File: src/rtl/packet_arbiter_pkg.sv
// rtl/packet_arbiter_pkg.sv - shared constants and FSM state encoding for the packet arbiter
package packet_arbiter_pkg;

    localparam int DEF_NUM_CH = 4;
    localparam int DEF_DATA_W = 8;
    localparam int DEF_DEPTH  = 16;

    typedef logic [0:0] arb_state_t;

    localparam arb_state_t ST_IDLE   = 1'b0;
    localparam arb_state_t ST_STREAM = 1'b1;

endpackage

File: src/rtl/pkt_fifo.sv
// rtl/pkt_fifo.sv - per-channel store-and-forward byte FIFO with packet count and overflow drop
module pkt_fifo #(
    parameter int DATA_W = 8,
    parameter int DEPTH  = 16
) (
    input  logic              clk,
    input  logic              rst,
    input  logic              wr_en,
    input  logic [DATA_W-1:0] wr_data,
    input  logic              wr_last,
    input  logic              rd_en,
    output logic [DATA_W-1:0] rd_data,
    output logic              rd_last,
    output logic              in_ready,
    output logic              pkt_avail,
    output logic              overflow
);

    localparam int AW = $clog2(DEPTH);

    logic [DATA_W:0] mem [DEPTH];
    logic [AW:0]     wr_ptr;
    logic [AW:0]     rd_ptr;
    logic [AW:0]     pkt_cnt;
    logic            discard;

    logic full;
    logic empty;
    logic write_ok;
    logic drop;
    logic pop;
    logic pkt_inc;
    logic pkt_dec;

    // Extra pointer MSB tells a wrapped-full FIFO apart from an empty one.
    assign full      = (wr_ptr[AW] != rd_ptr[AW]) && (wr_ptr[AW-1:0] == rd_ptr[AW-1:0]);
    assign empty     = (wr_ptr == rd_ptr);
    assign in_ready  = !full || discard;
    assign pkt_avail = (pkt_cnt != '0);

    assign write_ok = wr_en && !full && !discard;
    assign drop     = wr_en && full && !discard && (pkt_cnt == '0);
    assign pop      = rd_en && !empty;

    assign {rd_last, rd_data} = mem[rd_ptr[AW-1:0]];

    assign pkt_inc = write_ok && wr_last;
    assign pkt_dec = pop && rd_last;

    always_ff @(posedge clk or posedge rst) begin
        if (rst) begin
            wr_ptr   <= '0;
            rd_ptr   <= '0;
            pkt_cnt  <= '0;
            discard  <= 1'b0;
            overflow <= 1'b0;
        end else begin
            overflow <= drop;
            if (drop) begin
                // A packet too large to ever complete is flushed; the rest of it is
                // swallowed unless the dropped byte was already its end.
                wr_ptr  <= '0;
                rd_ptr  <= '0;
                pkt_cnt <= '0;
                discard <= !wr_last;
            end else begin
                if (write_ok) begin
                    wr_ptr <= wr_ptr + 1'b1;
                end
                if (pop) begin
                    rd_ptr <= rd_ptr + 1'b1;
                end
                if (pkt_inc && !pkt_dec) begin
                    pkt_cnt <= pkt_cnt + 1'b1;
                end else if (pkt_dec && !pkt_inc) begin
                    pkt_cnt <= pkt_cnt - 1'b1;
                end
                if (discard && wr_en && wr_last) begin
                    discard <= 1'b0;
                end
            end
        end
    end

    always_ff @(posedge clk) begin
        if (write_ok) begin
            mem[wr_ptr[AW-1:0]] <= {wr_last, wr_data};
        end
    end

endmodule

File: src/rtl/packet_arbiter.sv
// rtl/packet_arbiter.sv - round-robin packet-atomic arbiter over per-channel packet FIFOs
module packet_arbiter
    import packet_arbiter_pkg::*;
#(
    parameter int NUM_CH = DEF_NUM_CH,
    parameter int DATA_W = DEF_DATA_W,
    parameter int DEPTH  = DEF_DEPTH
) (
    input  logic                       clk,
    input  logic                       rst,
    input  logic [NUM_CH-1:0]          in_we,
    input  logic [NUM_CH*DATA_W-1:0]   in_data,
    input  logic [NUM_CH-1:0]          in_last,
    output logic [NUM_CH-1:0]          in_ready,
    output logic                       out_ready,
    output logic [DATA_W-1:0]          out_data,
    output logic                       out_last,
    input  logic                       out_r_en,
    output logic [$clog2(NUM_CH)-1:0]  grant_ch,
    output logic [NUM_CH-1:0]          overflow_err
);

    localparam int CH_W = $clog2(NUM_CH);

    arb_state_t          state;
    logic [CH_W-1:0]     last_grant;
    logic [CH_W-1:0]     next_ch;
    logic                found;
    logic [NUM_CH-1:0]   eligible;
    logic [NUM_CH-1:0]   fifo_rd;
    logic [NUM_CH-1:0]   ch_last;
    logic [DATA_W-1:0]   ch_data [NUM_CH];
    logic                pop;
    logic                head_last;
    logic [DATA_W-1:0]   head_data;

    for (genvar c = 0; c < NUM_CH; c++) begin : g_ch
        pkt_fifo #(
            .DATA_W (DATA_W),
            .DEPTH  (DEPTH)
        ) u_fifo (
            .clk       (clk),
            .rst       (rst),
            .wr_en     (in_we[c]),
            .wr_data   (in_data[c*DATA_W +: DATA_W]),
            .wr_last   (in_last[c]),
            .rd_en     (fifo_rd[c]),
            .rd_data   (ch_data[c]),
            .rd_last   (ch_last[c]),
            .in_ready  (in_ready[c]),
            .pkt_avail (eligible[c]),
            .overflow  (overflow_err[c])
        );
    end

    // Walk downward so the nearest channel after last_grant is the one left standing.
    always_comb begin
        int idx;
        found   = 1'b0;
        next_ch = last_grant;
        idx     = 0;
        for (int i = NUM_CH; i >= 1; i--) begin
            idx = (int'(last_grant) + i) % NUM_CH;
            if (eligible[idx[CH_W-1:0]]) begin
                found   = 1'b1;
                next_ch = idx[CH_W-1:0];
            end
        end
    end

    assign head_data = ch_data[grant_ch];
    assign head_last = ch_last[grant_ch];

    assign out_ready = (state == ST_STREAM);
    assign out_data  = out_ready ? head_data : '0;
    assign out_last  = out_ready && head_last;
    assign pop       = out_ready && out_r_en;

    always_comb begin
        fifo_rd = '0;
        for (int c = 0; c < NUM_CH; c++) begin
            fifo_rd[c] = pop && (grant_ch == CH_W'(c));
        end
    end

    always_ff @(posedge clk or posedge rst) begin
        if (rst) begin
            state      <= ST_IDLE;
            last_grant <= CH_W'(NUM_CH - 1);
            grant_ch   <= '0;
        end else begin
            case (state)
                ST_IDLE: begin
                    if (found) begin
                        grant_ch <= next_ch;
                        state    <= ST_STREAM;
                    end
                end
                ST_STREAM: begin
                    if (pop && head_last) begin
                        last_grant <= grant_ch;
                        state      <= ST_IDLE;
                    end
                end
                default: state <= ST_IDLE;
            endcase
        end
    end

endmodule

File: config.mk
export PLATFORM = ihp-sg13g2
export DESIGN_NAME = packet_arbiter
export DESIGN_NICKNAME = d
export VERILOG_FILES = /design/src/rtl/packet_arbiter_pkg.sv /design/src/rtl/pkt_fifo.sv /design/src/rtl/packet_arbiter.sv
export SDC_FILE = /design/constraint.sdc
export NUM_CORES = 1
export LEC_CHECK = 0
export BUFFER_PORTS_ARGS = -buffer_cell sg13g2_buf_1
export CORE_MARGIN = 18
export CORE_UTILIZATION = 55
export CTS_BUF_LIST = sg13g2_buf_8
export DETAILED_ROUTE_END_ITERATION = 12
export GPL_TIMING_DRIVEN = 1
export PLACE_DENSITY = 0.74
export SYNTH_ARGS = -nofsm -noshare
export SYNTH_HDL_FRONTEND = slang
export SYNTH_SLANG_ARGS = --single-unit
File: constraint.sdc
create_clock -name clk -period 2.2 [get_ports clk]
set_input_delay 0.44 -clock clk [delete_from_list [all_inputs] [get_ports clk]]
set_output_delay 0.44 -clock clk [all_outputs]
set_load 0.05 [all_outputs]
# Yosys cells after proc, flatten, opt, wreduce, memory -nomap -nowiden
# Memory sizes are Yosys's and may differ from the RTL's.
# Index checks and enable logic that the tools add are counted.
[classes] addsub=20 n_bitwise=2 n_reduce_logical=114 n_lt_le_gt_ge=6 muxes=69 eq_ne=15
[op_table] op="$mux 5" n=28
[op_table] op="$add 5x1->5 const B" n=12
[op_table] op="$logic_and 1x1->1" n=59
[op_table] op="$mux 1" n=27
[op_table] op="$logic_not 1->1" n=24
[op_table] op="$mux 8" n=3
[op_table] op="$reduce_bool 2->1" n=12
[op_table] op="$eq 5x5->1" n=4
[op_table] op="$logic_not 5->1" n=4
[op_table] op="$reduce_bool 5->1" n=4
[op_table] op="$sub 5x1->5 const B" n=4
[op_table] op="$bmux 8 s2" n=1
[op_table] op="$eq 4x4->1" n=4
[op_table] op="$lt 2x3->1 const B" n=5
[op_table] op="$reduce_bool 3->1" n=4
[op_table] op="$bmux 1 s2" n=5
[op_table] op="$mux 2" n=4
[op_table] op="$add 2x1->2 const B" n=2
[op_table] op="$add 2x2->2 const B" n=2
[op_table] op="$eq 2x2->1 const B" n=2
[op_table] op="$logic_or 1x1->1" n=4
[op_table] op="$ne 1x1->1" n=4
[op_table] op="$reduce_and 2->1" n=2
[op_table] op="$ge 3x3->1 const B" n=1
[op_table] op="other kinds (5)" n=5
[totals] inputBits=43 output_inout_bits=20 reg_bits=73 mem_count=4 ramBits=576 elab_cells=253
[memory_table] memory="g_ch[0].u_fifo.mem" depth=16 word_bits=9 read_ports=1 rd_ports_with_merged_regs=0 write_ports=1 line_no="pkt_fifo.sv:21" rtl="logic [DATA_W:0] mem [DEPTH];"
[memory_table] memory="g_ch[1].u_fifo.mem" depth=16 word_bits=9 read_ports=1 rd_ports_with_merged_regs=0 write_ports=1 line_no="pkt_fifo.sv:21"
[memory_table] memory="g_ch[2].u_fifo.mem" depth=16 word_bits=9 read_ports=1 rd_ports_with_merged_regs=0 write_ports=1 line_no="pkt_fifo.sv:21"
[memory_table] memory="g_ch[3].u_fifo.mem" depth=16 word_bits=9 read_ports=1 rd_ports_with_merged_regs=0 write_ports=1 line_no="pkt_fifo.sv:21"

# Logic depth before layout (Yosys ltp)
# Gate-level depths: netlist of the first run.
[depth] word_depth=11 depth_mapped=10 depth_no_buf=6

# Modules after synthesis
# From an unflattened synthesis of the first run, not the netlist that was laid out.
[unflattened] hier_cells=2193 hier_area_um2=57459.7
[modules_own_cells] mod="pkt_fifo at g_ch[1].u_fifo ..." cells_each=532 seq_area_each_um2=7887.2 instances=2 area_each_um2=14112.2
[modules_own_cells] mod="pkt_fifo at g_ch[0].u_fifo" cells_each=541 seq_area_each_um2=7887.2 instances=1 area_each_um2=14172.3
[modules_own_cells] mod="pkt_fifo at g_ch[3].u_fifo" cells_each=525 seq_area_each_um2=7887.2 instances=1 area_each_um2=14016.1
[modules_own_cells] mod="packet_arbiter" cells_each=63 seq_area_each_um2=244.9 instances=1 area_each_um2=1046.9

# Worst setup path before layout of the first run
# OpenSTA, ideal clock, no wires.
[synth_timing] kind="register to output" from="register g_ch[3].u_fifo.rd_ptr[0]" to="output port out_data[0]" arrival_time_ns=1.452 setup_slack_ns=0.308 required_time_ns=1.760 stages_incl_launch_ff=8 path_buffers=3 cell_sequence="dfrbpq_1 -> buf_8 -> buf_4 -> buf_2 -> mux4_1 -> mux4_1 -> mux4_1 -> and2_1"
[synth_between] elab_chain_cells=5
[synth_lines] element="start: declaration" line_no="pkt_fifo.sv:23" rtl="logic [AW:0] rd_ptr;"
[synth_lines] element="start signal: assignment" line_no="pkt_fifo.sv:71" rtl="rd_ptr <= rd_ptr + 1'b1;"
[synth_lines] element="$mem_v2 16x9"
[synth_lines] element="$bmux 8 s2" line_no="packet_arbiter.sv:71" rtl="assign head_data = ch_data[grant_ch];"
[synth_lines] element="$mux 8 (not written as such) (2 in a row)" line_no="packet_arbiter.sv:71"
[synth_lines] element="$mux 8" line_no="packet_arbiter.sv:75" rtl="assign out_data = out_ready ? head_data : '0;"
[synth_lines] element="end: declaration" line_no="packet_arbiter.sv:16" rtl="output logic [DATA_W-1:0] out_data,"
# No other way between the ends. The select of a mux whose other input is x is not followed.

# Final worst setup path of the first run
[layout_timing] from="register g_ch[2].u_fifo.rd_ptr[0]" to="output port out_data[1]"
[layout_between] elab_chain_cells=5
[layout_lines] element="start: declaration" line_no="pkt_fifo.sv:23"
[layout_lines] element="start signal: assignment" line_no="pkt_fifo.sv:71"
[layout_lines] element="$mem_v2 16x9"
[layout_lines] element="$bmux 8 s2" line_no="packet_arbiter.sv:71"
[layout_lines] element="$mux 8 (not written as such) (2 in a row)" line_no="packet_arbiter.sv:71"
[layout_lines] element="$mux 8" line_no="packet_arbiter.sv:75"
# No other way between the ends. The select of a mux whose other input is x is not followed.

==> load_flow_metrics.sql, run 1 <==
INSERT INTO impl_metrics (metric_group, metric, value, unit) VALUES
('outcome', 'outcome', 'finished, violations left', ''),
('outcome', 'violations', 'fanout limit, setup timing', ''),
('worst_setup_path', 'delay_of_the_slowest_critical_path_stage', '0.29', 'ns'),
('logic_synthesis', 'synth_top_cells_by_area', 'sg13g2_dfrbpq_1, sg13g2_mux2_1, sg13g2_mux4_1, sg13g2_buf_1, sg13g2_buf_2', ''),
('clock_network', 'tritoncts', 'built', ''),
('place', 'gpl.final_weighted_congestion', '0.490', ''),
('logic_synthesis', 'post_synth_inst_count', '2219', ''),
('logic_synthesis', 'synth_seq_area_share', '55.0', '%'),
('worst_setup_path', 'crit_path_top_delay_cell', 'sg13g2_mux4_1', ''),
('detailed_routing', 'num_vias', '18800', ''),
('sta', 'timing.fmax', '429', 'MHz'),
('worst_setup_path', 'worst-endpoint-arrival', '1.89', 'ns'),
('final_layout', 'area_delta_synth_final', '13.8', '%'),
('sta', 'max_slew_margin', '73.3', '%'),
('logic_synthesis', 'yosys_register_bits', '649', ''),
('logic_synthesis', 'ys_warn_count', '1', ''),
('clock_network', 'cts.hold.buffers_added', '0', ''),
('sta', 'final-hold-violation-count', '0', ''),
('worst_setup_path', 'crit_type', 'flop to output port', ''),
('sta', 'layout_setup_ws', '-0.129', 'ns'),
('floorplan', 'effective_utilization_at_floorplan', '55.6', '%'),
('worst_setup_path', 'max_fanout_on_critical_path', '8', ''),
('final_layout', 'finalNetCount', '3040', ''),
('global_route', 'groute.usage.overall', '10.2', '%'),
('final_layout', 'layout.cells.non_filler', '3011', ''),
('clock_network', 'clock_tree.root_cell', 'sg13g2_buf_8', ''),
('flow_run', 'max_cap_violations', '0', ''),
('worst_setup_path', 'chain_of_cells_forming_the_critical_path', 'buf_16 > buf_1 > buf_8 > mux4_1 > mux4_1 > mux4_1 > and2_2 > buf_8', ''),
('sta', 'timing.final.crit_period', '2.33', 'ns'),
('power', 'total_leakage_power', '2.86', 'uW'),
('logic_synthesis', 'yosysMostFrequentCell', 'sg13g2_dfrbpq_1', ''),
('floorplan', 'design.die.area', '130000', 'um^2'),
('floorplan', 'die_w', '360', 'um'),
('logic_synthesis', 'synth_top_area_share', '55.0', '%'),
('detailed_routing', 'dr.first_iter.drc_count', '776', ''),
('place', 'placedCellCount', '2878', ''),
('final_layout', 'final_layout_size_suffix_gt1_share', '9.63', '%'),
('global_route', 'pin_count_of_the_biggest_net_entering_global_routing', '17', ''),
('detailed_routing', 'drcViolationCount', '0', ''),
('place', 'detailedPlacementHpwl', '77000', 'um'),
('logic_synthesis', 'total_standard_cell_area_after_synthesis', '57800', 'um^2'),
('worst_setup_path', 'critPathMostFrequentCell', 'sg13g2_mux4_1', ''),
('detailed_routing', 'drtPass1Iterations', '4', ''),
('power', 'power-per-cell-area', '725', 'nW/um^2'),
('sta', 'final.period_utilization', '106', '%'),
('sta', 'finClkSkew', '0.0111', 'ns'),
('floorplan', 'tapcell.inserted', '0', ''),
('worst_setup_path', 'cpLargestDelayFamily', 'multiplexers', ''),
('global_route', 'globalRoute.totalOverflow', '0', ''),
('sta', 'pins_over_their_fanout_limit', '1', ''),
('sta', 'timing.final.setup_violations', '9', ''),
('global_route', 'grt_first_pass_wirelength', '155000', 'um'),
('sta', 'worst-slew-pin-transition', '0.670', 'ns'),
('global_route', 'first_global_vias', '20400', ''),
('final_layout', 'fillCellCount', '4655', ''),
('logic_synthesis', 'synthesis.area_per_instance', '26.1', 'um^2'),
('floorplan', 'top_level_ports', '63', ''),
('final_layout', 'antenna_diode_count', '0', ''),
('sta', 'finalMaxSlewViolations', '0', ''),
('logic_synthesis', 'ys.flop_type', 'sg13g2_dfrbpq_1', ''),
('place', 'portBuffers', '62', ''),
('final_layout', 'final_design_area_no_fill', '65800', 'um^2'),
('global_route', 'grt_antenna_before_repair', '0', ''),
('logic_synthesis', 'synth_commonest_cells', 'sg13g2_dfrbpq_1, sg13g2_mux2_1, sg13g2_mux4_1', ''),
('worst_setup_path', 'worst_ep_required_time', '1.76', 'ns'),
('worst_setup_path', 'worstSetupStartpointType', 'flop', ''),
('sta', 'unrepaired_setup_endpoints_after_global_routing', 'yes', ''),
('clock_network', 'clock_tree.htree_level_count', '4', ''),
('detailed_routing', 'ant_nets', '0', ''),
('detailed_routing', 'detail_route.vias_per_cell', '6.25', ''),
('worst_setup_path', 'critical_path.endpoint_type', 'output port', '');
[metal layers]
metal   share of wire (%)  track usage, %  routed length (um)  vias to the layer above
Metal4                2.0           0.301                2100                        4
Metal3                 46            17.1               47400                      296
Metal5              0.014               0                  14                        -
Metal2                 52            24.1               53600                     8801
Metal1                  -               -                   -                     9712
[final timing paths]
path | start | slack, ns | depth (start not counted) | endpoint
worst max-delay path | g_ch[2].u_fifo.rd_ptr[0]$_DFFE_PP0P_ | -0.13 | 8 | out_data[1]
worst min-delay path | in_we[0] | 0.23 | 2 | g_ch[0].u_fifo.discard$_DFFE_PP0P_
worst max register to register | g_ch[2].u_fifo.rd_ptr[2]$_DFFE_PP0P_ | 0.27 | 9 | g_ch[2].u_fifo.mem[6][1]$_DFFE_PP_
worst min register to register | g_ch[0].u_fifo.pkt_cnt[4]$_DFFE_PP0P_ | 0.30 | 1 | g_ch[0].u_fifo.overflow$_DFF_PP0_
max in group asynchronous | rst | 1.34 | 4 | g_ch[0].u_fifo.discard$_DFFE_PP0P_
min in group asynchronous | rst | 0.49 | 3 | g_ch[3].u_fifo.rd_ptr[2]$_DFFE_PP0P_
[flip-flops by register name (all words and copies together), names as in the netlist]
signal,count
g_ch.u_fifo.wr_ptr,20
g_ch.u_fifo.rd_ptr,20
out_ready,1
g_ch.u_fifo.discard,4
g_ch.u_fifo.pkt_cnt,20
g_ch.u_fifo.mem,576
last_grant,2
g_ch.u_fifo.overflow,4
grant_ch,2
[repair_timing]
| action | CTS | global route |
|---|---|---|
| setup buffers | 12 | 8 |
| resized for setup | 76 | 23 |
| pin swaps | 7 | 2 |
| endpoints found under the setup margin | 15 | 13 |
| hold endpoints to repair | 0 | 0 |
[power by group]
group	total (uW)	internal, uW	switching (uW)
registers	25600	23400	2250
clock network	6730	3780	2950
logic	15400	9190	6160
[cells in the final DEF, fill, tap and decap left out, drive strengths merged, types with 21 or more instances in the layout]
master and n:
xor2 22, nor2 91, nor2b 22, inv 22, dfrbpq 649, a21oi 24, o21ai 24, nand2 35
mux2 607, and2 23, xnor2 37, buf 499, nand2b 38, mux4 183, tiehi 576, nand4 21
nor3 24
[logic make-up after synthesis]
kind of cell	after synthesis	share of synthesized area (%)
other	1	0.0126
AND/OR/NAND/NOR	332	5.44
AO/OA/AOI/OAI	84	1.56
buffers and inverters	304	5.41
XOR/XNOR	59	1.48
flip-flops	649	55.0
multiplexers	790	31.1
[layout make-up]
| type | instances | area, um^2 | share of cell area [%] |
|---|---|---|---|
| Clock buffer | 113 | 2670 | 4.05 |
| Clock inverter | 2 | 23.6 | 0.0359 |
| Inverter | 20 | 109 | 0.165 |
| Multi-Input combinational cell | 1265 | 22900 | 34.8 |
| Sequential cell | 649 | 31800 | 48.4 |
| Tie cell | 576 | 4180 | 6.35 |
| Timing Repair Buffer | 386 | 4090 | 6.22 |
[per-stage QoR]
stage	total power [uW]	setup WS (ns)	setup TNS (ns)	hold WS, ns	utilization, %
5_1_grt	49600	-0.258	-2.12	0.153	63.3
4_1_cts	47700	-0.186	-1.39	0.174	63.1
3_3_place_gp	40000	-0.259	-0.660	0.282	60.0
6_report	47700	-0.129	-0.766	0.233	63.3
2_1_floorplan	36500	0.281	0	0.263	-
3_5_place_dp	40500	-0.182	-0.701	0.283	60.0
No activity file was read; power rests on OpenSTA's default activity.
==> run 2: changes to the inputs <==
--- a/config.mk
+++ b/config.mk
@@ -12,6 +12,7 @@
 export DETAILED_ROUTE_END_ITERATION = 12
 export GPL_TIMING_DRIVEN = 1
 export PLACE_DENSITY = 0.74
+export RECOVER_POWER = 100
 export SYNTH_ARGS = -nofsm -noshare
 export SYNTH_HDL_FRONTEND = slang
 export SYNTH_SLANG_ARGS = --single-unit
==> run 2 against run 1 <==
The flow still finishes with violations (fanout limit, setup timing). Maximum frequency fell by 0.15%. Worst hold slack better by 0.00071 ns. Clock power is essentially flat. Sequential share of layout area rose by 0.30 points. Die area is the same. Combinational power hardly changed. Critical endpoint unchanged. Largest power group unchanged. Highest routed layer unchanged.
==> load_flow_metrics.sql, run 2 (synthesis results as in run 1) <==
INSERT INTO impl_metrics (metric_group, metric, value, unit) VALUES
('worst_setup_path', 'delay_of_the_slowest_critical_path_stage', '0.29', 'ns'),
('detailed_routing', 'drcViolationCount', '0', ''),
('outcome', 'outcome', 'finished, violations left', ''),
('detailed_routing', 'wl', '103000', 'um'),
('sta', 'max_slew_margin', '75.5', '%'),
('global_route', 'globalRoute.totalOverflow', '0', ''),
('final_layout', 'final_layout_size_suffix_gt1_share', '7.80', '%'),
('power', 'power.total', '47600', 'uW'),
('floorplan', 'top_level_ports', '63', ''),
('detailed_routing', 'ant_nets', '0', ''),
('worst_setup_path', 'crit_type', 'flop to output port', ''),
('global_route', 'pin_count_of_the_biggest_net_entering_global_routing', '17', ''),
('sta', 'worst-slew-pin-transition', '0.614', 'ns'),
('global_route', 'grt_first_pass_wirelength', '155000', 'um'),
('clock_network', 'clk_pin_slew', '0.03', 'ns'),
('detailed_routing', 'dr.first_iter.drc_count', '743', ''),
('clock_network', 'cts.hold.buffers_added', '0', ''),
('clock_network', 'tritoncts', 'built', ''),
('clock_network', 'clock_tree.root_cell', 'sg13g2_buf_8', ''),
('global_route', 'first_global_vias', '20400', ''),
('final_layout', 'fillCellCount', '4717', ''),
('worst_setup_path', 'crit_path_top_delay_cell', 'sg13g2_mux4_1', ''),
('detailed_routing', 'wl_per_cell', '34.2', 'um'),
('sta', 'finClkSkew', '0.00958', 'ns'),
('outcome', 'violations', 'fanout limit, setup timing', ''),
('floorplan', 'design.die.area', '130000', 'um^2'),
('sta', 'layout_setup_ws', '-0.133', 'ns'),
('final_layout', 'finalNetCount', '3040', ''),
('sta', 'timing.fmax', '429', 'MHz'),
('clock_network', 'clkSinkCount', '649', ''),
('place', 'gpl.final_weighted_congestion', '0.490', ''),
('detailed_routing', 'drtPass1Iterations', '5', ''),
('final_layout', 'antenna_diode_count', '0', ''),
('sta', 'timing.final.crit_period', '2.33', 'ns'),
('sta', 'final.period_utilization', '106', '%'),
('worst_setup_path', 'ff2ff_path_depth', '9', ''),
('clock_network', 'cts-buffers-inserted', '99', ''),
('worst_setup_path', 'worstSetupStartpointType', 'flop', ''),
('flow_run', 'max_cap_violations', '0', ''),
('floorplan', 'die_w', '360', 'um'),
('final_layout', 'layout.cells.most_common', 'sg13g2_dfrbpq_1', ''),
('clock_network', 'clk_latency', '0.39', 'ns'),
('sta', 'pins_over_their_fanout_limit', '1', ''),
('hold_path', 'worst_hold_path_type', 'primary input to flop', ''),
('clock_network', 'cts_buffer_depth', '3', ''),
('power', 'irDropWorstVdd', '0.00817', 'V'),
('detailed_routing', 'metal3_length', '47400', 'um'),
('final_layout', 'register_area', '31800', 'um^2'),
('detailed_routing', 'metal2Wirelength', '53800', 'um'),
('place', 'detailedPlacementHpwl', '77000', 'um'),
('place', 'dpl_cell_area', '62400', 'um^2'),
('power', 'power-per-cell-area', '728', 'nW/um^2'),
('final_layout', 'area_delta_synth_final', '13.1', '%'),
('final_layout', 'multiInputGateArea', '22800', 'um^2'),
('detailed_routing', 'detailroute.wirelength.metal4', '1910', 'um'),
('worst_setup_path', 'max_fanout_on_critical_path', '8', ''),
('place', 'post-place-ws', '-0.182', 'ns'),
('worst_setup_path', 'critical_path.endpoint_type', 'output port', ''),
('sta', 'finalMaxSlewViolations', '0', ''),
('hold_path', 'hold-path-cell-count', '2', ''),
('global_route', 'groute.usage.overall', '10.2', '%'),
('worst_setup_path', 'critPathMostFrequentCell', 'sg13g2_mux4_1', ''),
('worst_setup_path', 'worst-endpoint-arrival', '1.89', 'ns'),
('sta', 'final-hold-violation-count', '0', ''),
('sta', 'unrepaired_setup_endpoints_after_global_routing', 'yes', ''),
('floorplan', 'fp-row-count', '85', ''),
('clock_network', 'clock_tree.htree_level_count', '4', ''),
('floorplan', 'core', '104000', 'um^2'),
('final_layout', 'final_cell_mix', 'sg13g2_dfrbpq_1, sg13g2_mux2_1, sg13g2_tiehi', ''),
('power', 'total_leakage_power', '2.87', 'uW'),
('floorplan', 'effective_utilization_at_floorplan', '55.6', '%'),
('final_layout', 'number_of_flip_flops_in_the_largest_register', '576', ''),
('floorplan', 'chip_height', '360', 'um'),
('detailed_routing', 'num_vias', '18800', ''),
('sta', 'timing.final.setup_violations', '9', ''),
('floorplan', 'tapcell.inserted', '0', ''),
('sta', 'setup_tns', '-0.841', 'ns'),
('detailed_routing', 'detail_route.vias_per_cell', '6.23', ''),
('global_route', 'grt_antenna_before_repair', '0', ''),
('final_layout', 'final_design_area_no_fill', '65400', 'um^2'),
('worst_setup_path', 'chain_of_cells_forming_the_critical_path', 'buf_16 > buf_1 > buf_8 > mux4_1 > mux4_1 > mux4_1 > and2_2 > buf_8', ''),
('final_layout', 'finish.utilization', '62.9', '%'),
('place', 'portBuffers', '62', ''),
('worst_setup_path', 'worst_ep_required_time', '1.76', 'ns');
==> run 2: changes by cell type in the layout (fill, tap and decap cells not counted), moves of 3 or more <==
cell	previous run	this run
sg13g2_nor3_1	18	24
sg13g2_nor2_1	85	89
sg13g2_nor4_1	5	8
sg13g2_a21oi_2	6	1
sg13g2_nor4_2	5	2
sg13g2_buf_1	258	292
sg13g2_a21oi_1	18	23
sg13g2_nor3_2	6	0
sg13g2_buf_8	164	151
sg13g2_nor2_2	6	2
sg13g2_buf_4	18	11
sg13g2_buf_2	53	39
==> run 2: area by class of cell <==
class	instances	share of cell area, %
multi-input combinational	1265	34.9
timing repair buffer	386	5.81
tie	576	6.39
clock inverter	2	0.0361
inverter	20	0.167
sequential	649	48.7
clock buffer	113	4.08
==> run 2: timing repair <==
item / 4_1_cts / 5_1_grt
pin swaps: 7 / 2
resized for setup: 76 / 23
setup endpoints to repair: 15 / 13
setup buffers: 12 / 8
==> run 2: stage by stage <==
stage	instances	hold WS, ns
detailed placement	2878	0.283
floorplan	2794	0.263
global route	3011	0.153
CTS	3005	0.174
global placement	2877	0.282
finish	3011	0.234
==> run 2: report_power, final <==
part	total (uW)	switching [uW]	internal (uW)
combinational	15200	6130	9100
clock	6730	2950	3780
sequential	25600	2240	23400
total	47600	11300	36200
==> run 2: final timing paths <==
check	start	endpoint	slack, ns
hold reg to reg	g_ch[0].u_fifo.pkt_cnt[4]$_DFFE_PP0P_	g_ch[0].u_fifo.overflow$_DFF_PP0_	0.29
hold / removal	in_we[0]	g_ch[0].u_fifo.discard$_DFFE_PP0P_	0.23
setup / recovery	g_ch[2].u_fifo.rd_ptr[0]$_DFFE_PP0P_	out_data[1]	-0.13
setup reg to reg	g_ch[2].u_fifo.rd_ptr[2]$_DFFE_PP0P_	g_ch[2].u_fifo.mem[7][5]$_DFFE_PP_	0.11
min in group asynchronous	rst	g_ch[1].u_fifo.pkt_cnt[4]$_DFFE_PP0P_	0.50
max in group asynchronous	rst	g_ch[2].u_fifo.discard$_DFFE_PP0P_	1.27
==> run 2: routing by layer <==
| metal | share of wire (%) | vias to the layer above | GRT usage (%) |
|---|---|---|---|
| Metal5 | 0.00097 | - | 0 |
| Metal4 | 1.9 | 2 | 0.301 |
| Metal3 | 46 | 243 | 17.1 |
| Metal2 | 52 | 8808 | 24.1 |
| Metal1 | - | 9715 | - |
==> run 2: worst max-delay path: cells and delay by family, from the launching register on <==
kind                   cells  cell delay (ns)
buffers and inverters      4             0.35
DFF                        1             0.21
muxes                      3             0.80
and+or+nand+nor            1             0.13
==> run 3: changes to the inputs <==
==> constraint.sdc (replaced) <==
create_clock -name clk -period 2.48 [get_ports clk]
set_input_delay 0.496 -clock clk [delete_from_list [all_inputs] [get_ports clk]]
set_output_delay 0.496 -clock clk [all_outputs]
set_load 0.05 [all_outputs]
==> run 3 against run 2 <==
The flow finishes with violations (fanout limit). Sequential power fell by 11%. Worst setup slack better by 0.25 ns. Sequential share of layout area increased by 0.39 points. Register-to-register slack better by 0.31 ns. Clock power shrank 11%. Cell count is 1.4% lower. Global-route usage fell by 0.29 points. Critical path depth down 1. Clock skew about the same. Worst hold slack better by 0.051 ns. Flip-flop and latch count unchanged.
==> load_flow_metrics.sql, run 3 (synthesis results as in run 1) <==
INSERT INTO impl_metrics (metric_group, metric, value, unit) VALUES
('outcome', 'outcome', 'finished, violations left', ''),
('outcome', 'violations', 'fanout limit', ''),
('place', 'dpl_cell_area', '61900', 'um^2'),
('floorplan', 'fp-row-count', '85', ''),
('sta', 'final.period_utilization', '95.3', '%'),
('detailed_routing', 'detailroute.wirelength.metal4', '1550', 'um'),
('sta', 'finClkSkew', '0.00976', 'ns'),
('final_layout', 'layout.cells.non_filler', '2968', ''),
('detailed_routing', 'detail_route.vias_per_cell', '6.26', ''),
('worst_setup_path', 'worstSetupStartpointType', 'flop', ''),
('worst_setup_path', 'critical_path.endpoint_type', 'output port', ''),
('worst_setup_path', 'worst_ep_required_time', '1.98', 'ns'),
('final_layout', 'final_design_area_no_fill', '64900', 'um^2'),
('hold_path', 'worst_hold_path_type', 'primary input to flop', ''),
('sta', 'timing.final.crit_period', '2.36', 'ns'),
('detailed_routing', 'drcViolationCount', '0', ''),
('worst_setup_path', 'crit_type', 'flop to output port', ''),
('place', 'post-place-ws', '0.246', 'ns'),
('sta', 'pins_over_their_fanout_limit', '1', ''),
('place', 'detailedPlacementHpwl', '74700', 'um'),
('place', 'gpl.final_weighted_congestion', '0.485', ''),
('global_route', 'globalRoute.totalOverflow', '0', ''),
('sta', 'final-hold-violation-count', '0', ''),
('global_route', 'first_global_vias', '20100', ''),
('sta', 'worst-slew-pin-transition', '1.01', 'ns'),
('final_layout', 'final_cell_mix', 'sg13g2_dfrbpq_1, sg13g2_mux2_1, sg13g2_tiehi', ''),
('final_layout', 'finalNetCount', '2997', ''),
('final_layout', 'area_delta_synth_final', '12.2', '%'),
('final_layout', 'fillCellCount', '4695', ''),
('clock_network', 'cts_buffer_depth', '3', ''),
('detailed_routing', 'wl', '100000', 'um'),
('clock_network', 'clock_tree.root_cell', 'sg13g2_buf_8', ''),
('floorplan', 'die_w', '360', 'um'),
('place', 'placedCellCount', '2845', ''),
('detailed_routing', 'metal2Wirelength', '52200', 'um'),
('sta', 'max_slew_margin', '59.7', '%'),
('floorplan', 'core', '104000', 'um^2'),
('final_layout', 'antenna_diode_count', '0', ''),
('power', 'power-per-cell-area', '643', 'nW/um^2'),
('power', 'irDropWorstVdd', '0.0107', 'V'),
('clock_network', 'cts.hold.buffers_added', '0', ''),
('place', 'portBuffers', '62', ''),
('detailed_routing', 'ant_nets', '0', ''),
('detailed_routing', 'num_vias', '18600', ''),
('floorplan', 'effective_utilization_at_floorplan', '55.6', '%'),
('clock_network', 'tritoncts', 'built', ''),
('floorplan', 'tapcell.inserted', '0', ''),
('final_layout', 'number_of_flip_flops_in_the_largest_register', '576', ''),
('sta', 'layout_setup_ws', '0.117', 'ns'),
('clock_network', 'clock_tree.htree_level_count', '4', ''),
('final_layout', 'layout.cells.most_common', 'sg13g2_dfrbpq_1', ''),
('detailed_routing', 'metal3_length', '46400', 'um'),
('clock_network', 'cts-buffers-inserted', '99', ''),
('global_route', 'grt_first_pass_wirelength', '151000', 'um'),
('sta', 'timing.final.setup_violations', '0', ''),
('power', 'total_leakage_power', '2.90', 'uW'),
('sta', 'timing.fmax', '423', 'MHz'),
('global_route', 'groute.usage.overall', '9.92', '%'),
('detailed_routing', 'drtPass1Iterations', '5', ''),
('floorplan', 'design.die.area', '130000', 'um^2'),
('power', 'power.total', '41700', 'uW'),
('worst_setup_path', 'r2r_slack', '0.42', 'ns'),
('sta', 'finalMaxSlewViolations', '0', ''),
('detailed_routing', 'wl_per_cell', '33.8', 'um'),
('clock_network', 'clk_latency', '0.39', 'ns'),
('clock_network', 'clk_pin_slew', '0.03', 'ns'),
('clock_network', 'clkSinkCount', '649', ''),
('flow_run', 'max_cap_violations', '0', ''),
('global_route', 'grt_antenna_before_repair', '0', ''),
('detailed_routing', 'dr.first_iter.drc_count', '832', ''),
('floorplan', 'chip_height', '360', 'um'),
('global_route', 'pin_count_of_the_biggest_net_entering_global_routing', '17', ''),
('final_layout', 'final_layout_size_suffix_gt1_share', '8.09', '%'),
('floorplan', 'top_level_ports', '63', ''),
('final_layout', 'finish.utilization', '62.4', '%'),
('worst_setup_path', 'worst-endpoint-arrival', '1.87', 'ns'),
('worst_setup_path', 'max_fanout_on_critical_path', '8', '');
[run 3: cell count changes in the layout (fill, tap and decap cells not counted), sizes merged]
cell,change
buf,-43
[run 3: timing repair]
action	4_1_cts	5_1_grt
setup endpoints to repair	10	10
pin swaps	0	1
gates resized for setup	27	33
setup buffers	0	8
[run 3: layout make-up]
class / count / area [um^2] / share of cell area, %
Clock buffer: 113 / 2670 / 4.11
Inverter: 20 / 111 / 0.171
Tie cell: 576 / 4180 / 6.45
Multi-Input combinational cell: 1265 / 22800 / 35.2
Sequential cell: 649 / 31800 / 49.1
Timing Repair Buffer: 343 / 3220 / 4.96
Clock inverter: 2 / 23.6 / 0.0364
[run 3: worst paths after layout]
kind                                                         endpoint                             startpoint  cells after the start
worst max-delay path                                      out_data[2]   g_ch[3].u_fifo.rd_ptr[0]$_DFFE_PP0P_                      7
worst min-delay path               g_ch[0].u_fifo.discard$_DFFE_PP0P_                               in_we[0]                      2
worst max register to register     g_ch[0].u_fifo.mem[8][6]$_DFFE_PP_   g_ch[0].u_fifo.rd_ptr[0]$_DFFE_PP0P_                      8
worst min register to register      g_ch[0].u_fifo.overflow$_DFF_PP0_  g_ch[0].u_fifo.pkt_cnt[4]$_DFFE_PP0P_                      1
max in group asynchronous          g_ch[2].u_fifo.discard$_DFFE_PP0P_                                    rst                      5
min in group asynchronous       g_ch[0].u_fifo.pkt_cnt[1]$_DFFE_PP0P_                                    rst                      2
[run 3: routing by layer]
layer | part of all wire, % | track usage (%) | vias to the layer above
Metal2 | 52 | 23.6 | 8690
Metal3 | 46 | 16.6 | 265
Metal5 | 0.026 | 0 | -
Metal4 | 1.5 | 0.0969 | 4
Metal1 | - | - | 9608
[run 3: stage by stage]
step	hold WS [ns]	TNS, ns
final	0.284	0
after CTS	0.230	0
after detailed placement	0.284	0
after global placement	0.288	0
after global routing	0.208	-0.0133
after floorplan	0.263	0
[run 3: power by group]
part / switching (uW) / internal (uW)
clock: 2630 / 3350
combinational: 5270 / 7740
sequential: 2000 / 20700
[run 3: worst max-delay path: stages, from the launching register on]
cell	delay [ns]
sg13g2_dfrbpq_2	0.21
sg13g2_buf_2	0.13
sg13g2_buf_8	0.12
sg13g2_mux4_1	0.24
sg13g2_mux4_1	0.32
sg13g2_mux4_1	0.25
sg13g2_and2_1	0.11
sg13g2_buf_8	0.09
